--- src/rtl/segment_sequencer.sv ---
// Sequences 128-bit clock segments from the FIFO into the clock generator.
// Define SEQ_HARD_TRIG_EN to build the hard_trig port and ARM state.
module segment_sequencer #(
   parameter int SEG_W = 128,
   parameter int CNT_W = 16
) (
   input  logic             refclk,
   input  logic             rst_n,
   input  logic             start_soft,
   input  logic             abort,
   input  logic             use_hard_trig,
`ifdef SEQ_HARD_TRIG_EN
   input  logic             hard_trig,
`endif
   input  logic             retrigger,
   input  logic [SEG_W-1:0] fifo_dout,
   input  logic             fifo_empty,
   output logic             fifo_rd_en,
   output logic             fifo_rst,
   output logic [SEG_W-1:0] seg_data,
   output logic             seg_valid,
   input  logic             seg_done,
   output logic             gen_run,
   output logic [2:0]       state,
   output logic [CNT_W-1:0] seg_count,
   output logic             underrun,
   output logic             run_done
);

   typedef enum logic [2:0] {
      IDLE    = 3'd0,
      ARM     = 3'd1,
      FETCH   = 3'd2,
      LOAD    = 3'd3,
      RUN     = 3'd4,
      WAIT_RT = 3'd5,
      DONE    = 3'd6
   } st_t;

   st_t              st_q, st_d;
   logic [SEG_W-1:0] seg_d, sh_q, sh_d, nxt;
   logic             shv_q, shv_d;
   logic             pend_q, pend_d;
   logic             advp_q, advp_d;
   logic             rd_d, frst_d, sv_d, run_d, ur_d, rdone_d;
   logic [CNT_W-1:0] cnt_d;
   logic [2:0]       rt_s;
   logic             rt_rise, ht_rise, hard_go;
   logic             adv_req, take_sh, take_do, consume;

   assign state   = st_q;
   assign rt_rise = rt_s[1] & ~rt_s[2];

`ifdef SEQ_HARD_TRIG_EN
   logic [2:0] ht_s;

   always_ff @(posedge refclk or negedge rst_n) begin
      if (!rst_n) ht_s <= '0;
      else        ht_s <= {ht_s[1:0], hard_trig};
   end

   assign ht_rise = ht_s[1] & ~ht_s[2];
   assign hard_go = use_hard_trig;
`else
   logic unused_hard;
   assign unused_hard = use_hard_trig;
   assign ht_rise     = 1'b0;
   assign hard_go     = 1'b0;
`endif

   always_comb begin
      st_d    = st_q;
      seg_d   = seg_data;
      sh_d    = sh_q;
      shv_d   = shv_q;
      advp_d  = advp_q;
      pend_d  = 1'b0;
      rd_d    = 1'b0;
      frst_d  = 1'b0;
      rdone_d = 1'b0;
      sv_d    = seg_valid;
      run_d   = gen_run;
      ur_d    = underrun;
      cnt_d   = seg_count;
      adv_req = 1'b0;
      take_sh = 1'b0;
      take_do = 1'b0;
      consume = 1'b0;
      nxt     = '0;
      case (st_q)
         IDLE: begin
            if (start_soft && !fifo_empty) begin
               cnt_d  = '0;
               ur_d   = 1'b0;
               shv_d  = 1'b0;
               advp_d = 1'b0;
               if (hard_go) begin
                  st_d = ARM;
               end else begin
                  st_d = FETCH;
                  rd_d = 1'b1;
               end
            end
         end
         ARM: begin
            if (ht_rise) begin
               st_d = FETCH;
               rd_d = 1'b1;
            end
         end
         FETCH: st_d = LOAD;
         LOAD: begin
            seg_d = fifo_dout;
            run_d = 1'b1;
            sv_d  = (fifo_dout != '0);
            st_d  = (fifo_dout == '0) ? WAIT_RT : RUN;
            rd_d  = !fifo_empty;
         end
         RUN, WAIT_RT: begin
            // pend_q: the prefetch word is on fifo_dout this cycle
            pend_d = fifo_rd_en;
            if (pend_q && !advp_q) begin
               sh_d  = fifo_dout;
               shv_d = 1'b1;
            end
            if (st_q == RUN) adv_req = seg_done && seg_valid;
            else             adv_req = rt_rise;
            if (advp_q) begin
               take_sh = shv_q;
               take_do = !shv_q && pend_q;
            end else if (adv_req) begin
               if (shv_q) begin
                  take_sh = 1'b1;
               end else if (fifo_rd_en || pend_q || !fifo_empty) begin
                  ur_d   = 1'b1;
                  sv_d   = 1'b0;
                  advp_d = 1'b1;
               end else begin
                  st_d    = DONE;
                  sv_d    = 1'b0;
                  run_d   = 1'b0;
                  rdone_d = 1'b1;
                  frst_d  = 1'b1;
               end
            end
            consume = take_sh || take_do;
            if (consume) begin
               nxt    = take_sh ? sh_q : fifo_dout;
               seg_d  = nxt;
               shv_d  = 1'b0;
               advp_d = 1'b0;
               cnt_d  = seg_count + 1'b1;
               sv_d   = (nxt != '0);
               st_d   = (nxt == '0) ? WAIT_RT : RUN;
            end
            // refill as soon as the shadow is being emptied
            rd_d = !fifo_empty && !fifo_rd_en &&
                   (consume || (!shv_q && !pend_q));
         end
         DONE: st_d = IDLE;
         default: st_d = IDLE;
      endcase
      if (abort && st_q != IDLE) begin
         st_d    = IDLE;
         frst_d  = 1'b1;
         sv_d    = 1'b0;
         run_d   = 1'b0;
         shv_d   = 1'b0;
         pend_d  = 1'b0;
         advp_d  = 1'b0;
         rd_d    = 1'b0;
         rdone_d = 1'b0;
         seg_d   = seg_data;
         cnt_d   = seg_count;
         ur_d    = underrun;
      end
   end

   always_ff @(posedge refclk or negedge rst_n) begin
      if (!rst_n) begin
         st_q       <= IDLE;
         seg_data   <= '0;
         sh_q       <= '0;
         shv_q      <= 1'b0;
         pend_q     <= 1'b0;
         advp_q     <= 1'b0;
         fifo_rd_en <= 1'b0;
         fifo_rst   <= 1'b0;
         seg_valid  <= 1'b0;
         gen_run    <= 1'b0;
         seg_count  <= '0;
         underrun   <= 1'b0;
         run_done   <= 1'b0;
         rt_s       <= '0;
      end else begin
         st_q       <= st_d;
         seg_data   <= seg_d;
         sh_q       <= sh_d;
         shv_q      <= shv_d;
         pend_q     <= pend_d;
         advp_q     <= advp_d;
         fifo_rd_en <= rd_d;
         fifo_rst   <= frst_d;
         seg_valid  <= sv_d;
         gen_run    <= run_d;
         seg_count  <= cnt_d;
         underrun   <= ur_d;
         run_done   <= rdone_d;
         rt_s       <= {rt_s[1:0], retrigger};
      end
   end

endmodule

--- config.mk ---
export PLATFORM = ihp-sg13g2
export DESIGN_NAME = segment_sequencer
export DESIGN_NICKNAME = d
export VERILOG_FILES = /design/src/rtl/segment_sequencer.sv
export SDC_FILE = /design/constraint.sdc
export NUM_CORES = 1
export LEC_CHECK = 0
export BUFFER_PORTS_ARGS = -buffer_cell sg13g2_buf_4
export CELL_PAD_IN_SITES_DETAIL_PLACEMENT = 1
export CELL_PAD_IN_SITES_GLOBAL_PLACEMENT = 1
export CORE_ASPECT_RATIO = 0.75
export CORE_MARGIN = 25
export CORE_UTILIZATION = 40
export CTS_CLUSTER_DIAMETER = 30
export DETAILED_ROUTE_END_ITERATION = 8
export PLACE_DENSITY = 0.83
export SYNTH_ARGS = -nofsm -noshare
export SYNTH_HDL_FRONTEND = slang
export SYNTH_SLANG_ARGS = --single-unit
--- constraint.sdc ---
create_clock -name refclk -period 2.5 [get_ports refclk]
set_clock_uncertainty 0.2 [all_clocks]
set_input_delay 0.25 -clock refclk [delete_from_list [all_inputs] [get_ports refclk]]
set_output_delay 0.25 -clock refclk [all_outputs]
set_load 0.05 [all_outputs]
After elaboration in Yosys (flattened, before gate mapping)
Index checks and enable logic that the tools add are counted.
Widths: inputs -> output; s select.

word-level totals
  register bits = 287
  latch bits = 0
  bits in writable memories = 0
  bits in read-only memories = 0
  output and inout bits = 153
  logic and storage cells = 142
  memories = 0

cells by class
  add/sub/neg operators = 1
  multiply operators = 0
  div/mod/pow operators = 0
  magnitude comparators = 0
  equality and inequality tests = 22
  shift-type cells = 0
  mux-type cells = 65
  bitwise logic cells = 3
  reductions and logical operators = 37

operators with widths
  kind                   number
  $logic_not 128->1      2
  $mux 128               2
  $pmux 128 s2           1
  $reduce_bool 128->1    2
  $mux 1                 45
  $mux 16                2
  $pmux 16 s2            1
  $mux 3                 7
  $ne 4x4->1 const B     5
  $add 16x1->16 const B  1
  $ne 3x3->1 const B     5
  $pmux 3 s5             1
  $ne 2x2->1 const B     7
  $pmux 1 s2             5
  $reduce_bool 3->1      3
  $logic_and 1x1->1      8
  $reduce_and 4->1       2
  $reduce_and 7->1       1
  $eq 3x2->1 const B     2
  $eq 3x3->1 const B     2
  $reduce_and 3->1       2
  $reduce_and 6->1       1
  $logic_not 1->1        5
  $reduce_and 5->1       1
  other kinds (9)        15

Logic depth before layout (Yosys ltp)
Gate-level depths: netlist of run 1.

  depth after elaboration = 13
  gate-level depth with buffers = 10
  gate-level depth less buffers = 7

Worst setup path before layout of run 1
OpenSTA, ideal clock, no wires.

  path kind = reg-to-reg
  from = register st_q[1] (netlist: state[1])
  to = register seg_count[15]
  setup time = 0.118 ns
  arrival time = 1.447 ns
  required time = 2.182 ns
  slack = 0.735 ns
  cell stages (with the launch flop) = 10
  path buffers = 2
  path through = dfrbpq_1 > buf_16 > nor2_2 > and4_2 > o21ai_1 > buf_4 > a21oi_2 > and4_2 > nand3_1 > mux2_1

between the ends
  cells in the longest elaborated chain, start to end = 9
  elaborated cells between the ends (all ways) = 18
  classes of those cells = eq/ne (4); mux (6); bitwise (1); reduce/logical (7)

ends and longest elaborated chain
  what                        line     text
  start: declaration          40       st_t st_q, st_d;
  start signal: assignment    196      st_q <= st_d;
  $eq 3x3->1                  90, 126
  $mux 1                      126      if (st_q == RUN) adv_req = seg_done && seg_valid;
  $mux 1                      90       case (st_q)
  $mux 1                      131      end else if (adv_req) begin
  $mux 1                      128      if (advp_q) begin
  $mux 1                      90
  $logic_or 1x1->1            146      consume = take_sh || take_do;
  $ne 2x2->1 (no line)        n/a
  $reduce_and 4->1 (no line)  n/a
  end signal: assignment      206      seg_count <= cnt_d;
  end: declaration            25       output logic [CNT_W-1:0] seg_count,

Several ways; a longest one is shown, not always the timed one. The select of a mux whose other input is x is not followed.
A chain may end at the register's enable or synchronous reset.

Worst setup path in the final report of run 1
  from = input fifo_dout[55]
  to = register seg_valid

between the ends
  cells in the longest elaborated chain, start to end = 5
  elaborated cells between the ends (all ways) = 6
  classes of those cells = mux (4); reduce/logical (2)

ends and longest elaborated chain
  what                    line  text
  start: declaration      16    input logic [SEG_W-1:0] fifo_dout,
  $mux 128                148   nxt = take_sh ? sh_q : fifo_dout;
  $reduce_bool 128->1     153   sv_d = (nxt != '0);
  $mux 1                  147   if (consume) begin
  $pmux 1 s2 *            90
  $mux 1 *                163   if (abort && st_q != IDLE) begin
  end signal: assignment  204   seg_valid <= sv_d;
  end: declaration        21    output logic seg_valid,

Mark *: on every way between the ends. The rest lies on a longest branch, timed or not.

==> results.py, run 1 <==
metrics = {
    "grt": {
        "grt_max_degree": 17,
        "grt_antenna_before_repair": 0,
        "grt.overflow.total": 0,
        "grt_pass1_vias": 11500,
        "grtUsageTotal": 0.108,
        "grt_pass1_wl_um": 104000,
    },
    "min_path": {
        "hold_start": "rt_s[1]$_DFF_PN0_",
        "hold_depth": 0,
        "holdCritPathClass": "reg2reg",
        "min_to": "rt_s[2]$_DFF_PN0_",
    },
    "setup_path": {
        "worst_r2r_path_depth": 10,
        "r2r-start": "state[0]$_DFFE_PN0P_",
        "worstPathArrival_ps": 2240,
        "rrSetupSlack_ps": 260,
        "required_ps": 2480,
        "path_class": "in2reg",
        "startpoint_type": "primary input",
        "crit_start": "fifo_dout[55]",
        "r2r_end": "seg_data[121]$_DFFE_PN0P_",
        "critPathMaxFanout": 3,
        "cp-end-kind": "register",
    },
    "floorplanning": {
        "dieHeight_um": 264,
        "initial_core_util": 0.405,
        "coreArea_um2": 60200,
        "tapCellCount": 0,
        "die-width_um": 335,
        "rows": 56,
        "ios": 289,
        "fp.dieArea_um2": 88300,
    },
    "final_layout": {
        "syn_to_final_growth_pct": 47.5,
        "diodes": 0,
        "drive_above_1_share": 0.288,
        "fin_nets": 1706,
        "final_cell_area_um2": 35900,
    },
    "clock_tree": {
        "clkSlewWorstSetupHoldPaths_ps": 20,
        "clk_latency_ps": 320,
        "cts_buffer_depth": 3,
        "cts_setup_buffers": 0,
        "cts_root_buffer": "buf_16",
        "clock_sinks": 287,
        "htreeDepth": 4,
        "tritoncts": "done",
        "cts_buffers": 93,
    },
    "synthesis": {
        "synthSimpleGateAreaFrac": 0.0716,
        "synth_comb_area_leader": "multiplexers",
        "yosysTopAreaCell": "dfrbpq_1",
        "muxShareOfSynthArea": 0.289,
        "syn_area_um2": 24400,
        "synth_compound_area_frac": 0.0165,
        "ys_seq_elements": 287,
        "postSynthCellCount": 969,
        "ys_top_cells_by_area": "dfrbpq_1 (58%), mux2_1 (29%), nor4_1 (3.0%)",
        "synth_common_cells": "mux2_1 (388), dfrbpq_1 (287), nor4_1 (68)",
        "synth.distinct_cells": 35,
        "ys.flop_type": "dfrbpq_1",
        "postSynthAreaPerCell_um2": 25.1,
        "seq_area_frac_synth": 0.577,
        "synth_top_cell_area_share": 0.577,
        "yosysMostFrequentCell": "mux2_1",
        "ys_warn_count": 1,
        "syn_nets": 1105,
        "synth-xor-area-share": 0.00596,
    },
    "flow_run": {
        "cap_violations": 0,
    },
    "sta": {
        "tightest_slew_ps": 438,
        "drv_fanout": 1,
        "rsz0062_at_grt": "no",
        "fin_crit_ps": 2260,
        "finalMaxSlewViolations": 0,
        "setup_tns_ps": 0,
        "hold_violations": 0,
        "fmax_mhz": 442,
        "post-route-period-util": 0.904,
        "maxSlewHeadroom": 0.825,
        "setup_viol": 0,
    },
    "route": {
        "route.metal3.wl_um": 31500,
        "drc_errors": 0,
        "metal4_length_um": 1370,
        "ant_nets": 0,
        "wl_per_cell_um": 45.7,
        "via_count": 10600,
        "drtIter0Drc": 686,
        "viasPerCell": 6.51,
        "firstDrtPassIters": 4,
        "wl_metal2_um": 41400,
        "routed_wl_um": 74300,
    },
    "placement": {
        "dp_hpwl_um": 51900,
        "postPlaceCellArea_um2": 28800,
        "place_congestion": 0.571,
        "portBuffers": 287,
    },
    "power_and_ir_drop": {
        "cellLeakagePower_uw": 1.77,
        "max-vdd-ir-drop_v": 0.0120,
        "power.density_nw_per_um2": 597,
    },
    "outcome": {
        "status": "complete, but fails checks",
        "failed_checks": "fanout limit",
    },
}
critical path, cell delays in order:
cell and delay [ps]:
dlygate4sd3_1 390, buf_4 100, nor4_1 300, buf_1 200, nand4_1 210, nor4_1 220, nand3_1 190, mux2_1 170
a221oi_1 150, a21oi_1 70
sequential cells by signal (all words and copies together) (netlist names):
| signal | flops |
|---|---|
| seg_data | 128 |
| sh_q | 128 |
| seg_count | 16 |
| rt_s | 3 |
| state | 3 |
| advp_q | 1 |
| fifo_rd_en | 1 |
| fifo_rst | 1 |
| gen_run | 1 |
| pend_q | 1 |
| run_done | 1 |
| seg_valid | 1 |
| shv_q | 1 |
| underrun | 1 |
layout by cell type (no fill, tap or decap), types with 3 or more instances in the layout:
cell           count
inv_1             29
mux2_1           388
buf_16            97
nand3_1           10
or2_1              3
a22oi_1            7
buf_2             32
nor2b_1            6
buf_8             16
and2_1             7
buf_4            293
inv_2             19
o21ai_1           14
nand2b_1           4
nand4_1           14
xnor2_1            4
xor2_1             6
a21oi_1           14
nand2_1           21
buf_1            100
nor4_1            68
nor2_1            30
dlygate4sd3_1    132
dfrbpq_1         287
worst max path at each step:
stage / to / cells after the start
2_1_floorplan: seg_count[15]$_DFFE_PN0P_ / 9
3_3_place_gp: seg_valid$_DFFE_PN0P_ / 9
3_5_place_dp: seg_data[123]$_DFFE_PN0P_ / 10
4_1_cts: seg_data[90]$_DFFE_PN0P_ / 10
5_1_grt: seg_data[121]$_DFFE_PN0P_ / 10
6_report: seg_valid$_DFFE_PN0P_ / 10
cells by family (layout without fill, tap and decap cells):
family | after synthesis | after routing
DFF | 287 | 287
xor gates and xnor gates | 10 | 10
buffers and inverters | 65 | 720
and+or+nand+nor | 179 | 179
muxes | 388 | 388
AOI/OAI and AO/OA | 40 | 40
routing by layer:
metal / track usage / vias to the layer above / part of all wire
Metal4: 0.00199 / 2 / 0.018
Metal5: 0 / - / 0.000094
Metal2: 0.279 / 5297 / 0.56
Metal1: - / 5112 / -
Metal3: 0.163 / 160 / 0.42
final cells by class:
type | instances | area, um2
sequential | 287 | 14100
inverter | 11 | 59.9
multi-input combinational | 617 | 9330
clock inverter | 39 | 258
timing repair buffer | 560 | 7500
clock buffer | 110 | 4710
fill | 3282 | 24200
stage by stage:
stage	cells	total power [uW]	hold slack, ps	setup slack, ps	utilization
global route	1624	22000	1.12	66.5	0.597
global placement	1342	12800	-15.2	335	0.478
finish	1624	21400	13.1	239	0.597
detailed placement	1343	12900	-9.64	223	0.479
floorplan	969	10900	-16.4	735	-
CTS	1624	21300	8.10	181	0.597
power breakdown:
group          internal, uW  switching [uW]
Combinational          2020            2830
Clock                  6060            2220
Sequential             7730             592
timing repair:
item	in CTS	in global routing
gates resized for setup	0	1
hold endpoints to repair	172	0
hold buffers	132	0
setup endpoints to repair	0	6
Note: power is estimated with default switching activity, not from simulation.
==> inputs of run 2 (changes only) <==
--- a/config.mk
+++ b/config.mk
@@ -13,7 +13,7 @@
 export CORE_UTILIZATION = 40
 export CTS_CLUSTER_DIAMETER = 30
 export DETAILED_ROUTE_END_ITERATION = 8
-export PLACE_DENSITY = 0.83
+export PLACE_DENSITY = 0.86
 export SYNTH_ARGS = -nofsm -noshare
 export SYNTH_HDL_FRONTEND = slang
 export SYNTH_SLANG_ARGS = --single-unit
==> constraint.sdc (replaced) <==
create_clock -name refclk -period 1.8 [get_ports refclk]
set_clock_uncertainty 0.2 [all_clocks]
set_input_delay 0.18 -clock refclk [delete_from_list [all_inputs] [get_ports refclk]]
set_output_delay 0.18 -clock refclk [all_outputs]
set_load 0.05 [all_outputs]
==> results.py, run 2 (same netlist as run 1, synthesis figures left out) <==
metrics = {
    "placement": {
        "postPlaceCellArea_um2": 29600,
        "dp_hpwl_um": 53200,
        "portBuffers": 287,
        "place_congestion": 0.572,
        "place_inst": 1409,
    },
    "setup_path": {
        "cp.depth": 10,
        "cp_common_cell": "nor4_1",
        "crit_slowest_cell": "dlygate4sd3_1",
        "critPathMaxFanout": 3,
        "rrSetupSlack_ps": -140,
        "required_ps": 1780,
        "critPathTopFamily": "simple AND/OR/NAND/NOR gates",
        "critPathMaxStageDelay_ps": 400,
        "startpoint_type": "primary input",
        "path_class": "in2reg",
        "worstPathArrival_ps": 1980,
        "crit_buf_inv": 3,
        "worst_r2r_path_depth": 10,
        "cp_cell_sequence": "dlygate4sd3_1 -> buf_4 -> nor4_1 -> nand4_1 -> nor4_1 -> buf_2 -> nand3_1 -> mux2_1 -> a221oi_1 -> a21oi_1",
        "r2r_end": "seg_valid$_DFFE_PN0P_",
        "endpoint": "seg_valid$_DFFE_PN0P_",
        "r2r-start": "sh_q[15]$_DFFE_PN0P_",
        "crit_start": "fifo_dout[108]",
        "cp-end-kind": "register",
    },
    "floorplanning": {
        "dieHeight_um": 264,
        "ios": 289,
        "tapCellCount": 0,
        "initial_core_util": 0.405,
        "rows": 56,
        "fp.dieArea_um2": 88300,
        "die-width_um": 335,
        "coreArea_um2": 60200,
    },
    "power_and_ir_drop": {
        "power.density_nw_per_um2": 804,
        "max-vdd-ir-drop_v": 0.00887,
        "p_total_uw": 30800,
        "cellLeakagePower_uw": 1.65,
    },
    "min_path": {
        "holdCritPathClass": "reg2reg",
    },
    "sta": {
        "setup_tns_ps": -2240,
        "drv_fanout": 1,
        "hold_violations": 0,
        "tightest_slew_ps": 386,
        "fmax_mhz": 500,
        "fin_ws_ps": -201,
        "maxSlewHeadroom": 0.846,
        "setup_viol": 96,
        "fin_crit_ps": 2000,
        "rsz0062_at_grt": "yes",
        "post-route-period-util": 1.11,
        "finalMaxSlewViolations": 0,
    },
    "route": {
        "wl_per_cell_um": 48.5,
        "viasPerCell": 6.69,
        "firstDrtPassIters": 5,
        "drtIter0Drc": 755,
        "drc_errors": 0,
        "metal4_length_um": 3110,
        "wl_metal2_um": 46900,
        "routed_wl_um": 83800,
        "ant_nets": 0,
        "route.metal3.wl_um": 33800,
        "via_count": 11500,
    },
    "final_layout": {
        "final_cell_area_um2": 38300,
        "final_cell_mix": "mux2_1 (387), buf_4 (307), dfrbpq_1 (284)",
        "reg.largest.list": "seg_data x128, sh_q x128, seg_count x16",
        "fin_nets": 1812,
        "drive_above_1_share": 0.309,
        "post-route-util": 0.637,
        "diodes": 0,
        "instances_no_fill": 1726,
        "final_common_cell": "mux2_1",
        "syn_to_final_growth_pct": 57.4,
    },
    "clock_tree": {
        "clk_latency_ps": 320,
        "tritoncts": "done",
        "clock_sinks": 287,
        "clkSlewWorstSetupHoldPaths_ps": 20,
        "cts_buffers": 97,
        "cts_buffer_depth": 3,
        "htreeDepth": 4,
        "cts_root_buffer": "buf_16",
    },
    "grt": {
        "grt_pass1_wl_um": 113000,
        "grt.overflow.total": 0,
        "grt_max_degree": 17,
        "grtUsageTotal": 0.116,
        "grt_pass1_vias": 12200,
        "grt_antenna_before_repair": 0,
    },
    "outcome": {
        "failed_checks": "fanout limit, setup timing",
        "status": "complete, but fails checks",
    },
    "flow_run": {
        "cap_violations": 0,
    },
}
==> run 2: cell count changes in the layout (fill, tap and decap cells not counted), sizes merged <==
cell,change
buf,+102
==> run 2: layout make-up <==
type	count	area, um2
clock buffer	110	4730
clock inverter	39	254
fill	3193	21800
inverter	11	59.9
multi-input combinational	617	9380
sequential	287	14100
timing repair buffer	662	9850
==> run 2: worst register-to-register path, stage by stage, from the launching register on <==
cell and delay, ps:
dfrbpq_1 210, nor4_1 270, buf_1 160, nand4_1 120, buf_1 120, nor4_1 130, nand4_1 150, buf_2 120
mux2_1 130, a221oi_1 160, a21oi_1 60
==> run 2: worst min-delay path by stage <==
| stage | slack [ps] | startpoint | end | depth (start not counted) |
|---|---|---|---|---|
| floorplan | -20 | rt_s[0]$_DFF_PN0_ | rt_s[1]$_DFF_PN0_ | 0 |
| global placement | -20 | rt_s[0]$_DFF_PN0_ | rt_s[1]$_DFF_PN0_ | 0 |
| detailed placement | -10 | rt_s[0]$_DFF_PN0_ | rt_s[1]$_DFF_PN0_ | 0 |
| CTS | 3 | abort | gen_run$_DFFE_PN0P_ | 3 |
| global route | 10 | rst_n | fifo_rst$_DFF_PN0_ | 2 |
| finish | 10 | rt_s[1]$_DFF_PN0_ | rt_s[2]$_DFF_PN0_ | 0 |
==> run 2: what timing repair did <==
| item | in CTS | in global routing |
|---|---|---|
| setup buffers | 11 | 28 |
| hold buffers | 132 | 0 |
| hold endpoints to repair | 235 | 0 |
| endpoints found under the setup margin | 98 | 150 |
| pin swaps | 8 | 1 |
| resized for setup | 18 | 102 |
| cloned | 0 | 0 |
==> run 2: power by group <==
group	internal (uW)	switching (uW)
clock	8450	3190
combinational	3370	4190
sequential	10700	875
total	22600	8260
==> run 2: stage by stage <==
stage / hold WS (ps) / setup WS (ps)
2_1_floorplan: -16.4 / 34.7
3_3_place_gp: -15.8 / -371
3_5_place_dp: -12.2 / -378
4_1_cts: 3.26 / -112
5_1_grt: 11.3 / -318
6_report: 11.3 / -201
==> run 2: layer usage <==
layer   global-route usage  part of all wire  vias to the layer above
Metal2               0.301              0.56                     5879
Metal1                   -                 -                     5323
Metal3               0.172              0.40                      345
Metal4             0.00529             0.037                        2
Metal5                   0           0.00042                        -
==> inputs of run 3 (changes only) <==
--- a/config.mk
+++ b/config.mk
@@ -13,6 +13,8 @@
 export CORE_UTILIZATION = 40
 export CTS_CLUSTER_DIAMETER = 30
 export DETAILED_ROUTE_END_ITERATION = 8
+export GPL_TIMING_DRIVEN = 0
+export MAX_ROUTING_LAYER = Metal4
 export PLACE_DENSITY = 0.86
 export SYNTH_ARGS = -nofsm -noshare
 export SYNTH_HDL_FRONTEND = slang
==> results.py, run 3 (same netlist as run 1, synthesis figures left out) <==
metrics = {
    "outcome": {
        "status": "complete, but fails checks",
        "failed_checks": "fanout limit, setup timing",
    },
    "route": {
        "route.metal3.wl_um": 37300,
        "viasPerCell": 6.82,
        "metal4_length_um": 3380,
        "drc_errors": 0,
        "via_count": 11900,
        "routed_wl_um": 88500,
        "drtIter0Drc": 932,
        "ant_nets": 0,
        "wl_per_cell_um": 50.9,
        "firstDrtPassIters": 5,
        "wl_metal2_um": 47900,
    },
    "floorplanning": {
        "tapCellCount": 0,
        "coreArea_um2": 60200,
        "dieHeight_um": 264,
        "die-width_um": 335,
        "initial_core_util": 0.405,
        "fp.dieArea_um2": 88300,
        "ios": 289,
        "rows": 56,
    },
    "setup_path": {
        "cp-end-kind": "register",
        "crit_slowest_cell": "nor4_1",
        "required_ps": 1790,
        "cp_cell_sequence": "nor4_1 -> nand4_1 -> nor4_1 -> nand4_1 -> mux2_1 -> a221oi_1 -> a21oi_1",
        "path_class": "reg2reg",
        "worstPathArrival_ps": 2080,
        "critPathMaxFanout": 3,
        "startpoint_type": "register",
        "critPathMaxStageDelay_ps": 320,
    },
    "sta": {
        "drv_fanout": 1,
        "fmax_mhz": 478,
        "tightest_slew_ps": 405,
        "maxSlewHeadroom": 0.839,
        "setup_tns_ps": -3990,
        "setup_viol": 111,
        "hold_violations": 0,
        "fin_ws_ps": -292,
        "rsz0062_at_grt": "yes",
        "finalMaxSlewViolations": 0,
        "post-route-period-util": 1.16,
        "fin_crit_ps": 2090,
    },
    "power_and_ir_drop": {
        "power.internal_uw": 23900,
        "switchingPower_uw": 8560,
        "cellLeakagePower_uw": 1.60,
        "p_total_uw": 32400,
        "pwr-share-comb": 0.235,
        "power.density_nw_per_um2": 819,
        "max-vdd-ir-drop_v": 0.0180,
        "p_clk_frac": 0.409,
        "switching_share": 0.264,
        "pwr-share-seq": 0.355,
    },
    "grt": {
        "use_metal4": 0.00553,
        "grtUsageTotal": 0.167,
        "grt_pass1_vias": 12200,
        "metal3_usage": 0.187,
        "grt_max_degree": 17,
        "grt_pass1_wl_um": 116000,
        "grt_use_metal2": 0.303,
        "grt.overflow.total": 0,
        "grt_antenna_before_repair": 0,
        "top_usage_layer": "Metal2",
    },
    "placement": {
        "postPlaceCellArea_um2": 29200,
        "portBuffers": 286,
        "place_congestion": 0.717,
        "dp_hpwl_um": 56000,
    },
    "min_path": {
        "holdCritPathClass": "reg2reg",
    },
    "final_layout": {
        "final_cell_area_um2": 39600,
        "drive_above_1_share": 0.341,
        "syn_to_final_growth_pct": 62.5,
        "final_common_cell": "mux2_1",
        "diodes": 0,
        "final_cell_mix": "mux2_1 (388), buf_4 (304), dfrbpq_1 (280)",
        "reg.largest.list": "seg_data x128, sh_q x128, seg_count x16",
        "fin_nets": 1805,
    },
    "clock_tree": {
        "tritoncts": "done",
        "clk_latency_ps": 320,
        "htreeDepth": 4,
        "cts_buffers": 104,
        "cts_root_buffer": "buf_16",
        "clkSlewWorstSetupHoldPaths_ps": 20,
        "clock_sinks": 287,
        "cts_buffer_depth": 3,
    },
    "flow_run": {
        "cap_violations": 0,
    },
}
run 3: cell types whose count changed in the layout (fill, tap and decap cells not counted), moves of 6 or more:
cell	delta
buf_1	-31
buf_16	+23
buf_8	+12
inv_2	+11
nand2_1	-6
nand2_2	+6
run 3: through the flow:
step	util	std cells	hold WS [ps]	worst slack, ps
finish	0.658	1738	4.35	-292
global route	0.658	1738	9.73	-418
CTS	0.637	1713	3.91	-332
detailed placement	0.486	1353	-15.2	-920
global placement	0.474	1255	-15.0	-790
floorplan	-	969	-16.4	34.7
run 3: cell type report:
class | count | area [um2]
Multi-Input combinational cell | 617 | 9450
Timing Repair Buffer | 599 | 9090
Fill cell | 3114 | 20600
Buffer | 49 | 1110
Clock inverter | 49 | 327
Sequential cell | 287 | 14100
Inverter | 11 | 61.7
Clock buffer | 126 | 5450
run 3: power groups by stage:
stage,logic [uW],registers [uW],clock network (uW)
after floorplan,1570,13600,0
after global placement,6530,11500,0
after detailed placement,6690,11500,0
after CTS,7130,11500,13100
after global routing,7910,11600,13600
final,7620,11500,13300
run 3: layer usage:
metal	share of wire	vias to the layer above
Metal1	-	5329
Metal4	0.038	0
Metal2	0.54	6138
Metal3	0.42	387
Metal5	0	-
run 3: critical path, delay by kind of cell, from the launching register on:
family	cells	cell delay, ps
DFF	1	210
AOI/OAI and AO/OA	2	280
and+or+nand+nor	4	1060
muxes	1	200
run 3: path summary, 6_finish.rpt:
kind	from	to	slack, ps	cells after the start
max	sh_q[25]$_DFFE_PN0P_	seg_valid$_DFFE_PN0P_	-290	7
min	rt_s[1]$_DFF_PN0_	rt_s[2]$_DFF_PN0_	4	0
max reg2reg	sh_q[25]$_DFFE_PN0P_	seg_valid$_DFFE_PN0P_	-290	7
min reg2reg	rt_s[1]$_DFF_PN0_	rt_s[2]$_DFF_PN0_	4	0
max in group asynchronous	rst_n	sh_q[52]$_DFFE_PN0P_	100	7
min in group asynchronous	rst_n	sh_q[9]$_DFFE_PN0P_	90	2
run 3: repair_timing:
item,4_1_cts,5_1_grt
hold buffers,133,0
pin swaps,13,26
gates resized for setup,134,108
setup buffers,52,55
setup endpoints to repair,257,183
hold endpoints to repair,260,0
